File: src/rtl/regfile_pkg.sv
// Shared register-file constants and types for the issue-side scoreboard.
package regfile_pkg;

    localparam int NUM_REGS   = 8;
    localparam int REG_ADDR_W = 3;
    localparam int SB_CNT_W   = 2;

    typedef logic [REG_ADDR_W-1:0] reg_addr_t;

endpackage : regfile_pkg

File: src/rtl/sb_entry.sv
// One pending-write counter for a single architectural register.
module sb_entry
    import regfile_pkg::*;
#(
    parameter int CNT_W = SB_CNT_W
) (
    input  logic clk,
    input  logic rst,
    input  logic inc,
    input  logic dec,
    input  logic clr,
    output logic busy,
    output logic full
);

    logic [CNT_W-1:0] cnt;

    // NOTE: sequential state uses non-blocking assignments so every entry
    // samples the same pre-edge values regardless of evaluation order.
    always_ff @(posedge clk or negedge rst) begin
        if (!rst) begin
            cnt <= '0;
        end else if (clr) begin
            cnt <= '0;
        end else if (inc && !dec) begin
            cnt <= cnt + CNT_W'(1);
        end else if (dec && !inc) begin
            cnt <= cnt - CNT_W'(1);
        end
    end

    assign busy = (cnt != '0);
    assign full = (&cnt);

endmodule : sb_entry

File: src/rtl/reg_scoreboard.sv
// Issue-side RAW/saturation scoreboard for the 1W/2R register file.
// Optional stall statistics port enabled by defining REG_SCOREBOARD_STATS_EN.
module reg_scoreboard
    import regfile_pkg::*;
#(
    parameter int NUM_REGS = regfile_pkg::NUM_REGS,
    parameter int CNT_W    = regfile_pkg::SB_CNT_W
) (
    input  logic                clk,
    input  logic                rst,
    input  logic                issue_valid,
    input  reg_addr_t           issue_src1,
    input  reg_addr_t           issue_src2,
    input  logic                issue_src1_used,
    input  logic                issue_src2_used,
    input  reg_addr_t           issue_dst,
    input  logic                issue_dst_used,
    output logic                issue_ready,
    input  logic                wb_valid,
    input  reg_addr_t           wb_addr,
    input  logic                flush,
    output logic [NUM_REGS-1:0] busy_mask,
    output logic                wb_err
`ifdef REG_SCOREBOARD_STATS_EN
    ,
    output logic [15:0]         stall_cnt
`endif
);

    logic [NUM_REGS-1:0] busy;
    logic [NUM_REGS-1:0] full;
    logic [NUM_REGS-1:0] inc;
    logic [NUM_REGS-1:0] dec;
    logic                hazard;
    logic                fire;
    logic                wb_live;

    // Hazard sees only registered counts, so writeback and flush never
    // reach issue_ready combinationally (no same-cycle bypass).
    assign hazard = (issue_src1_used && busy[issue_src1])
                 || (issue_src2_used && busy[issue_src2])
                 || (issue_dst_used  && full[issue_dst]);

    assign issue_ready = !hazard;
    assign fire        = issue_valid && issue_ready && issue_dst_used && !flush;
    assign wb_live     = wb_valid && !flush;
    assign busy_mask   = busy;

    // NOTE: every always_comb output gets a default first so no latch is inferred.
    always_comb begin
        inc = '0;
        dec = '0;
        for (int i = 0; i < NUM_REGS; i++) begin
            inc[i] = fire    && (issue_dst == reg_addr_t'(i));
            dec[i] = wb_live && (wb_addr   == reg_addr_t'(i)) && busy[i];
        end
    end

    for (genvar i = 0; i < NUM_REGS; i++) begin : g_entry
        sb_entry #(.CNT_W(CNT_W)) u_entry (
            .clk  (clk),
            .rst  (rst),
            .inc  (inc[i]),
            .dec  (dec[i]),
            .clr  (flush),
            .busy (busy[i]),
            .full (full[i])
        );
    end

    // Writeback to an idle register is a pipeline bug; latch it until reset.
    always_ff @(posedge clk or negedge rst) begin
        if (!rst) begin
            wb_err <= 1'b0;
        end else if (wb_live && !busy[wb_addr]) begin
            wb_err <= 1'b1;
        end
    end

`ifdef REG_SCOREBOARD_STATS_EN
    always_ff @(posedge clk or negedge rst) begin
        if (!rst) begin
            stall_cnt <= '0;
        end else if (issue_valid && !issue_ready && (stall_cnt != 16'hFFFF)) begin
            stall_cnt <= stall_cnt + 16'd1;
        end
    end
`endif

endmodule : reg_scoreboard

File: config.mk
export PLATFORM = ihp-sg13g2
export DESIGN_NAME = reg_scoreboard
export DESIGN_NICKNAME = d
export VERILOG_FILES = /design/src/rtl/regfile_pkg.sv /design/src/rtl/sb_entry.sv /design/src/rtl/reg_scoreboard.sv
export SDC_FILE = /design/constraint.sdc
export NUM_CORES = 1
export LEC_CHECK = 0
export BUFFER_PORTS_ARGS = -buffer_cell sg13g2_buf_2
export CAP_MARGIN = 20
export CORE_ASPECT_RATIO = 1.4
export CORE_MARGIN = 22
export CORE_UTILIZATION = 45
export DETAILED_ROUTE_END_ITERATION = 12
export GPL_TIMING_DRIVEN = 0
export PLACE_DENSITY_LB_ADDON = 0.15
export SLEW_MARGIN = 20
export SYNTH_ARGS = -nofsm -noshare
export SYNTH_HDL_FRONTEND = slang
export SYNTH_SLANG_ARGS = --single-unit
export TNS_END_PERCENT = 20
File: constraint.sdc
create_clock -name clk -period 2.1 [get_ports clk]
set_input_delay 0.105 -clock clk [delete_from_list [all_inputs] [get_ports clk]]
set_output_delay 0.105 -clock clk [all_outputs]
set_load 0.005 [all_outputs]
; ---- Yosys cells after proc, flatten, opt, wreduce, memory -nomap -nowiden
; Index checks and enable logic that the tools add are counted.
[classes]
eq_ne = 14
reduce_logical = 95
mux = 32
n_addsub = 16
magnitude_cmp = 4
[ops]
columns = cell, count
row1 = $logic_and A1 B1 Y1, 48
row2 = $mux W2, 24
row3 = $eq A3 B3 Y1 const B, 8
row4 = $reduce_bool A3 Y1, 8
row5 = $logic_not A1 Y1, 19
row6 = $add A2 B1 Y2 const B, 8
row7 = $lt A3 B4 Y1 const B, 4
row8 = $reduce_and A2 Y1, 8
row9 = $reduce_bool A2 Y1, 8
row10 = $sub A2 B1 Y2 const B, 8
row11 = $bmux W1 S3, 4
row12 = $eq A3 B2 Y1 const B, 4
row13 = $eq A3 B1 Y1 const B, 2
row14 = $logic_not A3 Y1, 2
row15 = $mux W1, 4
row16 = $logic_or A1 B1 Y1, 2
[word_totals]
regBits = 17
elab_cells = 170
output_inout_bits = 10

; ---- Longest topological paths before layout
; Gate-level depths: netlist (run 1).
[depth]
ltp_word = 16
mapped_depth = 8
depth_no_buf = 7

; ---- By module
; From an unflattened synthesis (run 1), not the netlist that was laid out.
[hier_totals]
hier_cells = 167
area_unflattened_um2 = 2645.1
[modules_own_cells]
columns = module, n_inst, cells_each, seq_area_each_um2, area_each_um2
row1 = sb_entry, 8, 13, 98.0, 215.9
row2 = reg_scoreboard, 1, 63, 49.0, 918.0

; ---- Worst setup path before layout (run 1)
; No wires, ideal clock.
[synth_path]
kind = flip-flop to flip-flop
startpoint = reg g_entry[2].u_entry.cnt[0]
endpoint = reg g_entry[4].u_entry.cnt[1]
stages_incl_launch_ff = 8
arrival_time_ns = 1.046
path_slack_ns = 0.919
setup_ns = 0.135
path_cell_list = dfrbpq_1 -> nor2_2 -> mux2_1 -> a221oi_1 -> nor4_2 -> buf_2 -> a22oi_1 -> nor4_2
[synth_between]
elab_chain_len = 14
word_cells_on_any_way = 24
classes_between = 8 x mux / 16 x reduce/logical
[synth_lines]
columns = item, line_no
row1 = from (decl), sb_entry.sv:16  ; logic [CNT_W-1:0] cnt;
row2 = from (signal assigned), sb_entry.sv:26  ; cnt <= cnt + CNT_W'(1);
row3 = from (signal assigned), sb_entry.sv:28  ; cnt <= cnt - CNT_W'(1);
row4 = $reduce_bool A2 Y1, sb_entry.sv:32  ; assign busy = (cnt != '0);
row5 = "$bmux W1 S3, on equally long branches", "reg_scoreboard.sv:40, reg_scoreboard.sv:41"
row6 = "$mux W1, on equally long branches", "reg_scoreboard.sv:40, reg_scoreboard.sv:41"
row7 = "$logic_and A1 B1 Y1, on equally long branches", "reg_scoreboard.sv:40, reg_scoreboard.sv:41"
row8 = $logic_or A1 B1 Y1, reg_scoreboard.sv:41  ; || (issue_src2_used && busy[issue_src2])
row9 = $logic_or A1 B1 Y1 *, reg_scoreboard.sv:42  ; || (issue_dst_used && full[issue_dst]);
row10 = $logic_not A1 Y1 *, reg_scoreboard.sv:44  ; assign issue_ready = !hazard;
row11 = $logic_and A1 B1 Y1 * (3 in series), reg_scoreboard.sv:45  ; assign fire = issue_valid && issue_ready && issue_dst_used && !flush;
row12 = $logic_and A1 B1 Y1 *, reg_scoreboard.sv:54  ; inc[i] = fire && (issue_dst == reg_addr_t'(i));
row13 = $logic_and A1 B1 Y1 / $logic_not A1 Y1 (equally long branches), "sb_entry.sv:25, sb_entry.sv:27"
row14 = $mux W2 / $logic_and A1 B1 Y1 (equally long branches), "sb_entry.sv:25, sb_entry.sv:27"
row15 = $mux W2 / $reduce_bool A3 Y1 (equally long branches), n/a
row16 = to (signal assigned), sb_entry.sv:26
row17 = to (signal assigned), sb_entry.sv:28
row18 = to (decl), sb_entry.sv:16
; Mark *: on every way between the ends. The rest lies on a longest branch, timed or not. The select of a mux whose other input is x is not followed.
; A chain may end at the register's enable or synchronous reset.

; ---- Final worst setup path (run 1)
[layout_path]
startpoint = reg g_entry[2].u_entry.cnt[1]
endpoint = reg g_entry[4].u_entry.cnt[1]
; The elaborated chain is that of the path after synthesis.

==> results of run 1 <==
==> kinds of logic (layout without fill, tap and decap cells) <==
kind of cell | Yosys count | after routing | synth area share, %
flip-flops | 17 | 17 | 29.3
multiplexers | 11 | 11 | 8.42
AND/OR/NAND/NOR | 126 | 126 | 42.5
AO/OA/AOI/OAI | 30 | 30 | 11.5
buffers and inverters | 34 | 78 | 8.23
==> worst max-delay path by stage <==
stage,startpoint,endpoint,cells past startpoint
4_1_cts,g_entry[2].u_entry.cnt[1],g_entry[4].u_entry.cnt[1],8
2_1_floorplan,g_entry[2].u_entry.cnt[0],g_entry[4].u_entry.cnt[1],7
5_1_grt,g_entry[2].u_entry.cnt[1],g_entry[4].u_entry.cnt[1],8
3_5_place_dp,issue_dst[1],g_entry[4].u_entry.cnt[1],11
3_3_place_gp,g_entry[2].u_entry.cnt[1],g_entry[2].u_entry.cnt[1],6
6_report,g_entry[2].u_entry.cnt[1],g_entry[4].u_entry.cnt[1],8
==> critical path, delay by kind of cell, from the launching register on <==
family | cells | cell delay [ns]
AND/OR/NAND/NOR | 3 | 0.54
buffers and inverters | 2 | 0.35
AO/OA/AOI/OAI | 2 | 0.24
flip-flops | 1 | 0.22
multiplexers | 1 | 0.13
==> cell usage after synthesis <==
library cell | number | area share (%)
inv_1 | 19 | 3.6
nor3_2 | 2 | 1.1
mux2_1 | 9 | 5.7
nor4_1 | 3 | 1.1
nand2b_1 | 10 | 3.2
nor2b_1 | 19 | 6.1
a21o_1 | 4 | 1.8
nor2_1 | 18 | 4.6
buf_8 | 1 | 0.83
nand3_1 | 14 | 4.5
a221oi_1 | 7 | 3.6
buf_2 | 3 | 0.96
nor2_2 | 5 | 1.9
a21oi_1 | 10 | 3.2
o21ai_1 | 7 | 2.2
mux4_1 | 2 | 2.7
nor3_1 | 18 | 5.7
nor4_2 | 2 | 1.5
and3_1 | 3 | 1.3
a22oi_1 | 2 | 0.76
nand4_1 | 3 | 1.1
nand2_1 | 9 | 2.3
or4_1 | 2 | 1.0
and4_1 | 2 | 1.0
buf_1 | 11 | 2.8
dfrbpq_1 | 17 | 29
or2_1 | 3 | 0.96
and2_1 | 7 | 2.2
nand3b_1 | 6 | 2.7
==> power breakdown <==
group | total [mW] | switching, mW | internal (mW)
registers | 0.437 | 0.00108 | 0.436
logic | 0.0950 | 0.0530 | 0.0420
clock network | 0.172 | 0.0799 | 0.0917
==> area by class of cell <==
cell class | count | area share, %
Multi-Input combinational cell | 167 | 54.8
Sequential cell | 17 | 25.7
Clock inverter | 3 | 0.504
Timing Repair Buffer | 36 | 9.57
Clock buffer | 5 | 2.24
Inverter | 19 | 3.19
Buffer | 15 | 4.03
==> layer usage <==
metal	up-vias	part of all wire [%]
Metal1	858	-
Metal2	746	51
Metal3	32	45
Metal4	0	3.7
Metal5	-	0
==> state kept, by name, summed over array words and instances (netlist names) <==
name and count:
g_entry.u_entry.cnt 16, wb_err 1
==> stage by stage <==
stage / instances / cell area, um2 / util, % / hold WS (ns)
after detailed placement: 254 / 3150 / 52.1 / 0.276
after global routing: 262 / 3240 / 53.6 / 0.102
final: 262 / 3240 / 53.6 / 0.106
after CTS: 262 / 3240 / 53.6 / 0.101
after floorplan: 218 / 2840 / - / 0.202
after global placement: 245 / 3090 / 51.0 / 0.274
==> results.md, run 1 <==
* Status: completed
* Leak at 183 nW
* Metal4 GRT Util at 0.280%
* DRT Pass-1 Iters at 4
* Total global-route track usage at 6.03%
* #FFs+latches synth at 17
* Relative slew margins at 83.0%
* Wire length per cell at 24.7 um
* Core area at 0.00605 mm2
* Layout cell share with drive strength beyond 1 at 17.2%
* Hold Buf Count CTS at 0
* Synthesis-to-layout area growth at 14.0%
* Area occupied by multi-input gates at 0.00178 mm2
* Antenna cell count at 0
* HP Class: input port to async pin
* Clk sinks at 17
* Final Wtd Congestion at 0.541
* PortBufs at 27
* Well tap count at 0
* Setup CP Type: register to register
* Routed wl Metal4 at 237 um
* Layout Nets at 281
* CTS buffer count at 5
* Final hold vios at 0
* FILL cells at 383
* Antenna viol nets, final at 0
* # H-tree levels at 2
* Clock root buffer: buf_4
* Vias in the first global route at 1692
* Period utilization at 78.1%
* Critical path fanouts, max at 8
* Die Span X at 111 um
* Worst setup SP type: register
* FF-to-FF Start: g_entry[2].u_entry.cnt[1]
* Power Dens Cells at 217 mW/mm2
* Most frequent cells in the layout: buf_2, inv_1, buf_1
* Minimum clock period at 1.64 ns
* Dpl ws at 0.417 ns
* Die area at 0.0153 mm2
* Most common cell on crit path: nor4_2
* Layout Skew at 0.00472 ns
* Drt first-iter violations at 98
* Cells after synthesis at 218
* Worst-margin pin slew at 0.426 ns
* Metal3 WL at 2940 um
* Starting Density at 47.0%
* Worst R2R Path Depth at 8
* CTS clk-pin slew, worst paths at 0.04 ns
* Syn Nets at 238
* Reg2Reg Setup Slack at 0.46 ns
* Initial antenna violation count at 0
* Worst Setup Slack, final at 0.460 ns
* Final setup violating endpoints at 0
* Metal2 WL at 3290 um
* Critical Path Max Stage Delay at 0.28 ns
* Latest clock arrival within the worst-skew pair at 0.18 ns
* FF/Latch Area at 833 um2
* Power Total at 0.704 mW
* Metal3 Use GR at 9.57%
* IO Count at 30
* Synthesis warning total at 1
* Final HPWL DP at 5350 um
* Vias at 1636
* Clock buffer depth at 2
* Postcts setup bufs at 0
* Metal2 Resource Use GR at 14.9%
* Overflow left after global routing at 0
* FP Rows at 24
* Largest net degree at the start of global routing at 9
* Capturing point of the worst reg2reg path: g_entry[4].u_entry.cnt[1]
* Synthesized area at 0.00284 mm2
* Fin. max-slew vios at 0
* Total of max-cap violations at 0
* Sequential area share after synthesis at 29.3%
* Setup TNS Final at 0 ns
* Most common cell after layout, fill and taps aside: buf_2
* Cts repair resizes at 0
* Die height at 138 um
* Vias per Instance at 6.24
* Max-fanout violation count at 0
* Fmax at 610 MHz
* Worst path cell trace: nor2_2 -> mux2_1 -> a221oi_1 -> nor4_2 -> buf_2 -> buf_1 -> a22oi_1 -> nor4_2
* Detailed-route DRC error count at 0
* Distinct cell type count after synthesis at 29
* Data required, critical path at 2.14 ns
* Slowest cell on the critical path: nor4_2
* Peak supply drop at 5.28 mV
* Busiest grt layer: Metal2
* Setup crit end kind: register
* WL final at 6470 um
* Worst path arrival time at 1.68 ns
* Syn Area/Cell at 13.0 um2
* First-pass GRT wire length at 10300 um
* CTS tree: done
* RSZ-0062 raised after global routing: no
(Power assumes the default switching activity.)
==> run 2: changes to the inputs <==
==> constraint.sdc (replaced) <==
create_clock -name clk -period 1.6 [get_ports clk]
set_input_delay 0.08 -clock clk [delete_from_list [all_inputs] [get_ports clk]]
set_output_delay 0.08 -clock clk [all_outputs]
set_load 0.005 [all_outputs]
==> run 2 against run 1 <==
Effect of this change: non-clock buffer count grew 3; routed wire length is 0.54% higher; clock power increased by 31%; sequential cell count unchanged; global-route usage unchanged; via count increased by 1.3%; critical path depth stayed put; fmax grew 10%; total power rose by 32%; cell count grew 1.1%; critical path type unchanged.
==> results.md, run 2 (synthesis gave the netlist of run 1 again) <==
* Clock root buffer: buf_4
* Antenna cell count at 0
* Most flops, register: g_entry.u_entry.cnt
* Drt first-iter violations at 96
* Well tap count at 0
* Final setup violating endpoints at 0
* FP Rows at 24
* Peak supply drop at 6.71 mV
* Vias per Instance at 6.25
* Reg2Reg Setup Slack at 0.11 ns
* Starting Density at 47.0%
* CTS buffer count at 5
* Setup TNS Final at 0 ns
* Sum of buffers and inverters on the critical path at 2
* Fin. max-slew vios at 0
* HP Class: input port to async pin
* IO Count at 30
* Most frequent cells in the layout: buf_2, inv_1, buf_1
* Setup CP Type: register to register
* PortBufs at 27
* Status: completed
* Minimum clock period at 1.49 ns
* Die area at 0.0153 mm2
* Family with the most delay on the worst path: simple AND/OR/NAND/NOR gates
* Largest net degree at the start of global routing at 9
* Worst hold slack at 0.0811 ns
* Vias at 1657
* Clock buffer depth at 2
* Leak at 181 nW
* Fmax at 673 MHz
* Final Wtd Congestion at 0.541
* Hold Buf Count CTS at 0
* Layout Nets at 284
* Total of max-cap violations at 0
* Vias in the first global route at 1692
* DRT Pass-1 Iters at 4
* Most common cell after layout, fill and taps aside: buf_2
* RSZ-0062 raised after global routing: no
* Largest register FFs at 16
* Layout Skew at 0.00481 ns
* Period utilization at 92.8%
* Setup crit end kind: register
* Relative slew margins at 83.2%
* # H-tree levels at 2
* Power Dens Cells at 283 mW/mm2
* Initial antenna violation count at 0
* Worst path depth at 8
* Overflow left after global routing at 0
* Antenna viol nets, final at 0
* Latest clock arrival within the worst-skew pair at 0.18 ns
* Worst path cell trace: nor2_2 -> mux2_1 -> a221oi_1 -> nor4_2 -> buf_2 -> buf_2 -> a22oi_1 -> nor4_2
* CTS tree: done
* Cell area after placement at 0.00315 mm2
* Data required, critical path at 1.64 ns
* Slowest cell on the critical path: dfrbpq_1
* Top flop regs: g_entry.u_entry.cnt (16), wb_err (1)
* Synthesis-to-layout area growth at 15.1%
* WL final at 6500 um
* Core area at 0.00605 mm2
* Detailed-route DRC error count at 0
* Max-fanout violation count at 0
* Wire length per cell at 24.5 um
* First-pass GRT wire length at 10300 um
* Die height at 138 um
* Final HPWL DP at 5350 um
* Clk sinks at 17
* Total global-route track usage at 6.03%
* Critical Path Max Stage Delay at 0.22 ns
* CTS clk-pin slew, worst paths at 0.04 ns
* Layout cell share with drive strength beyond 1 at 18.1%
* Die Span X at 111 um
* Post-route cell area at 0.00327 mm2
* Worst R2R Path Depth at 8
* Worst-margin pin slew at 0.421 ns
* Worst setup SP type: register
* Final hold vios at 0
* FILL cells at 383
* Critical path fanouts, max at 8
* Worst path arrival time at 1.53 ns
run 2: what timing repair did:
action,in CTS,in global routing
pin swaps,1,4
setup buffers,0,3
gates resized for setup,0,2
setup endpoints to repair,2,7
run 2: routing by layer:
metal / GRT usage, % / wire length, um / vias to the layer above
Metal5: 0 / 0 / -
Metal4: 0.280 / 288 / 0
Metal3: 9.57 / 2940 / 46
Metal2: 14.9 / 3270 / 747
Metal1: - / - / 864
run 2: power breakdown:
group	switching, mW	internal, mW
clock	0.106	0.120
sequential	0.00145	0.572
combinational	0.0701	0.0570
total	0.177	0.750
run 2: cell type report:
cell class	instances	area [um2]	area share (%)
plain buffers	15	131	3.99
flip-flops and latches	17	833	25.5
clock buffers	5	72.6	2.22
multi-input cells	167	1780	54.4
clock inverters	3	16.3	0.499
inverters	19	103	3.16
repair buffers	39	336	10.3
run 2: path summary, 6_finish.rpt:
kind | from | end
setup / recovery | g_entry[2].u_entry.cnt[1] | g_entry[4].u_entry.cnt[1]
hold / removal | rst | g_entry[4].u_entry.cnt[1]
setup reg to reg | g_entry[2].u_entry.cnt[1] | g_entry[4].u_entry.cnt[1]
hold reg to reg | wb_err | wb_err
max in group asynchronous | rst | g_entry[0].u_entry.cnt[1]
min in group clk | flush | g_entry[0].u_entry.cnt[1]
run 2: worst reg2reg max path, stage delays in order (launching register included):
cell	delay [ns]
dfrbpq_1	0.22
nor2_2	0.12
mux2_1	0.13
a221oi_1	0.12
nor4_2	0.22
buf_2	0.16
buf_2	0.13
a22oi_1	0.10
nor4_2	0.14
run 2: through the flow:
stage | std cells | worst slack, ns | util (%) | total power [mW]
floorplan | 218 | 0.419 | - | 0.650
global placement | 245 | 0.102 | 51.0 | 0.696
detailed placement | 254 | -0.0579 | 52.1 | 0.704
CTS | 262 | 0.00204 | 53.6 | 0.929
global route | 265 | 0.00371 | 54.0 | 0.961
finish | 265 | 0.115 | 54.0 | 0.927
==> run 3: changes to the inputs <==
--- a/config.mk
+++ b/config.mk
@@ -13,6 +13,7 @@
 export DETAILED_ROUTE_END_ITERATION = 12
 export GPL_TIMING_DRIVEN = 0
 export PLACE_DENSITY_LB_ADDON = 0.15
+export RECOVER_POWER = 50
 export SLEW_MARGIN = 20
 export SYNTH_ARGS = -nofsm -noshare
 export SYNTH_HDL_FRONTEND = slang
==> run 3 against run 2 <==
Effect of this change: clock power about the same; sequential cell count did not move; clock skew about the same; global-route usage unchanged; first-iteration DRC count fell by 5.2%; register-to-register slack got worse by 0.03 ns; routed wire length shrank 0.15%; critical endpoint unchanged; total power hardly changed; worst setup slack worse by 0.026 ns; fmax shrank 1.7%; cell count is the same; sequential power hardly changed.
==> results.md, run 3 (synthesis gave the netlist of run 1 again) <==
* Drt first-iter violations at 91
* Top flop regs: g_entry.u_entry.cnt (16), wb_err (1)
* Vias in the first global route at 1692
* Wire length per cell at 24.5 um
* Fmax at 662 MHz
* Detailed-route DRC error count at 0
* First-pass GRT wire length at 10300 um
* Max-fanout violation count at 0
* RSZ-0062 raised after global routing: no
* Slowest cell on the critical path: nor4_2
* FP Rows at 24
* Layout cell share with drive strength beyond 1 at 16.6%
* Fin. max-slew vios at 0
* Leak at 182 nW
* Data required, critical path at 1.64 ns
* Routed wl Metal4 at 281 um
* Die area at 0.0153 mm2
* Total global-route track usage at 6.03%
* Vias at 1662
* Clock root buffer: buf_4
* Final Wtd Congestion at 0.541
* Family with the most delay on the worst path: simple AND/OR/NAND/NOR gates
* Sum of buffers and inverters on the critical path at 3
* Metal2 WL at 3280 um
* WL final at 6490 um
* Relative slew margins at 83.2%
* Metal3 WL at 2930 um
* PortBufs at 27
* Initial antenna violation count at 0
* CTS buffer count at 5
* Most frequent cells in the layout: buf_2, buf_1, inv_1
* Antenna cell count at 0
* Period utilization at 94.5%
* Latest clock arrival within the worst-skew pair at 0.18 ns
* Hold Buf Count CTS at 0
* Largest register FFs at 16
* Antenna viol nets, final at 0
* Dpl ws at -0.0579 ns
* Layout Nets at 284
* Worst hold slack at 0.110 ns
* # H-tree levels at 2
* Starting Density at 47.0%
* HP Class: input port to async pin
* Well tap count at 0
* Largest net degree at the start of global routing at 9
* Final HPWL DP at 5350 um
* Cell area after placement at 0.00315 mm2
* Most flops, register: g_entry.u_entry.cnt
* Final setup violating endpoints at 0
* IO Count at 30
* Layout Skew at 0.00480 ns
* Most common cell after layout, fill and taps aside: buf_2
* Synthesis-to-layout area growth at 14.7%
* Worst-margin pin slew at 0.420 ns
* Die Span X at 111 um
* CTS clk-pin slew, worst paths at 0.04 ns
* Power Dens Cells at 285 mW/mm2
* Total of max-cap violations at 0
* Clk sinks at 17
* CTS tree: done
* Critical Path Max Stage Delay at 0.22 ns
* Core area at 0.00605 mm2
* Final hold vios at 0
* Worst Setup Slack, final at 0.0888 ns
* Worst path arrival time at 1.55 ns
* Worst path cell trace: nor2_1 -> inv_1 -> o21ai_1 -> a221oi_1 -> nor4_2 -> buf_2 -> buf_2 -> a22oi_1 -> nor4_2
* Status: completed
* Setup CP Type: register to register
* Worst setup SP type: register
* DRT Pass-1 Iters at 4
* Minimum clock period at 1.51 ns
* Die height at 138 um
* Peak supply drop at 6.71 mV
* Post-route cell area at 0.00326 mm2
* Vias per Instance at 6.27
* Clock buffer depth at 2
* Critical path fanouts, max at 8
* Setup crit end kind: register
* Overflow left after global routing at 0
[run 3: cell types whose count changed in the layout (fill, tap and decap cells not counted)]
cell    change
buf_2       -2
buf_1       +2
nor2_1      +2
nor2_2      -2
[run 3: final cells by class]
class	instances	area, um2
Inverter	19	103
Timing Repair Buffer	39	332
Clock inverter	3	16.3
Multi-Input combinational cell	167	1770
Clock buffer	5	72.6
Buffer	15	131
Sequential cell	17	833
Fill cell	384	2790
[run 3: worst reg2reg max path, stage delays in order, from the launching register on]
cell and delay (ns):
dfrbpq_1 0.21, nor2_1 0.11, inv_1 0.09, o21ai_1 0.12
a221oi_1 0.09, nor4_2 0.22, buf_2 0.16, buf_2 0.13
a22oi_1 0.10, nor4_2 0.14
[run 3: per-layer routing]
metal	part of all wire, %	GRT usage [%]	vias up
Metal4	4.3	0.280	0
Metal2	50	14.9	747
Metal3	45	9.57	50
Metal1	-	-	865
Metal5	0	0	-
[run 3: timing repair]
item	4_1_cts	5_1_grt
setup buffers	0	3
gates resized for setup	0	2
pin swaps	1	4
endpoints found under the setup margin	2	7
[run 3: where the power goes]
part / internal (mW) / total (mW) / switching (mW)
logic: 0.0567 / 0.127 / 0.0700
registers: 0.572 / 0.574 / 0.00141
clock network: 0.120 / 0.228 / 0.107
total: 0.749 / 0.928 / 0.178
[run 3: metrics by stage]
step / TNS (ns) / power [mW] / instances / util, %
floorplan: 0 / 0.650 / 218 / -
global placement: 0 / 0.696 / 245 / 51.0
detailed placement: -0.0860 / 0.704 / 254 / 52.1
CTS: 0 / 0.929 / 262 / 53.6
global route: 0 / 0.961 / 265 / 53.9
finish: 0 / 0.928 / 265 / 53.9
[run 3: path summary, 6_finish.rpt]
kind,cells after the start,slack (ns),to,from
max in group asynchronous,3,0.90,g_entry[0].u_entry.cnt[1],rst
worst min-delay path,1,0.11,g_entry[4].u_entry.cnt[1],rst
worst max register to register,9,0.09,g_entry[4].u_entry.cnt[1],g_entry[0].u_entry.cnt[1]
worst min register to register,1,0.29,wb_err,wb_err
min in group clk,5,0.19,g_entry[0].u_entry.cnt[1],flush
worst max-delay path,9,0.09,g_entry[4].u_entry.cnt[1],g_entry[0].u_entry.cnt[1]
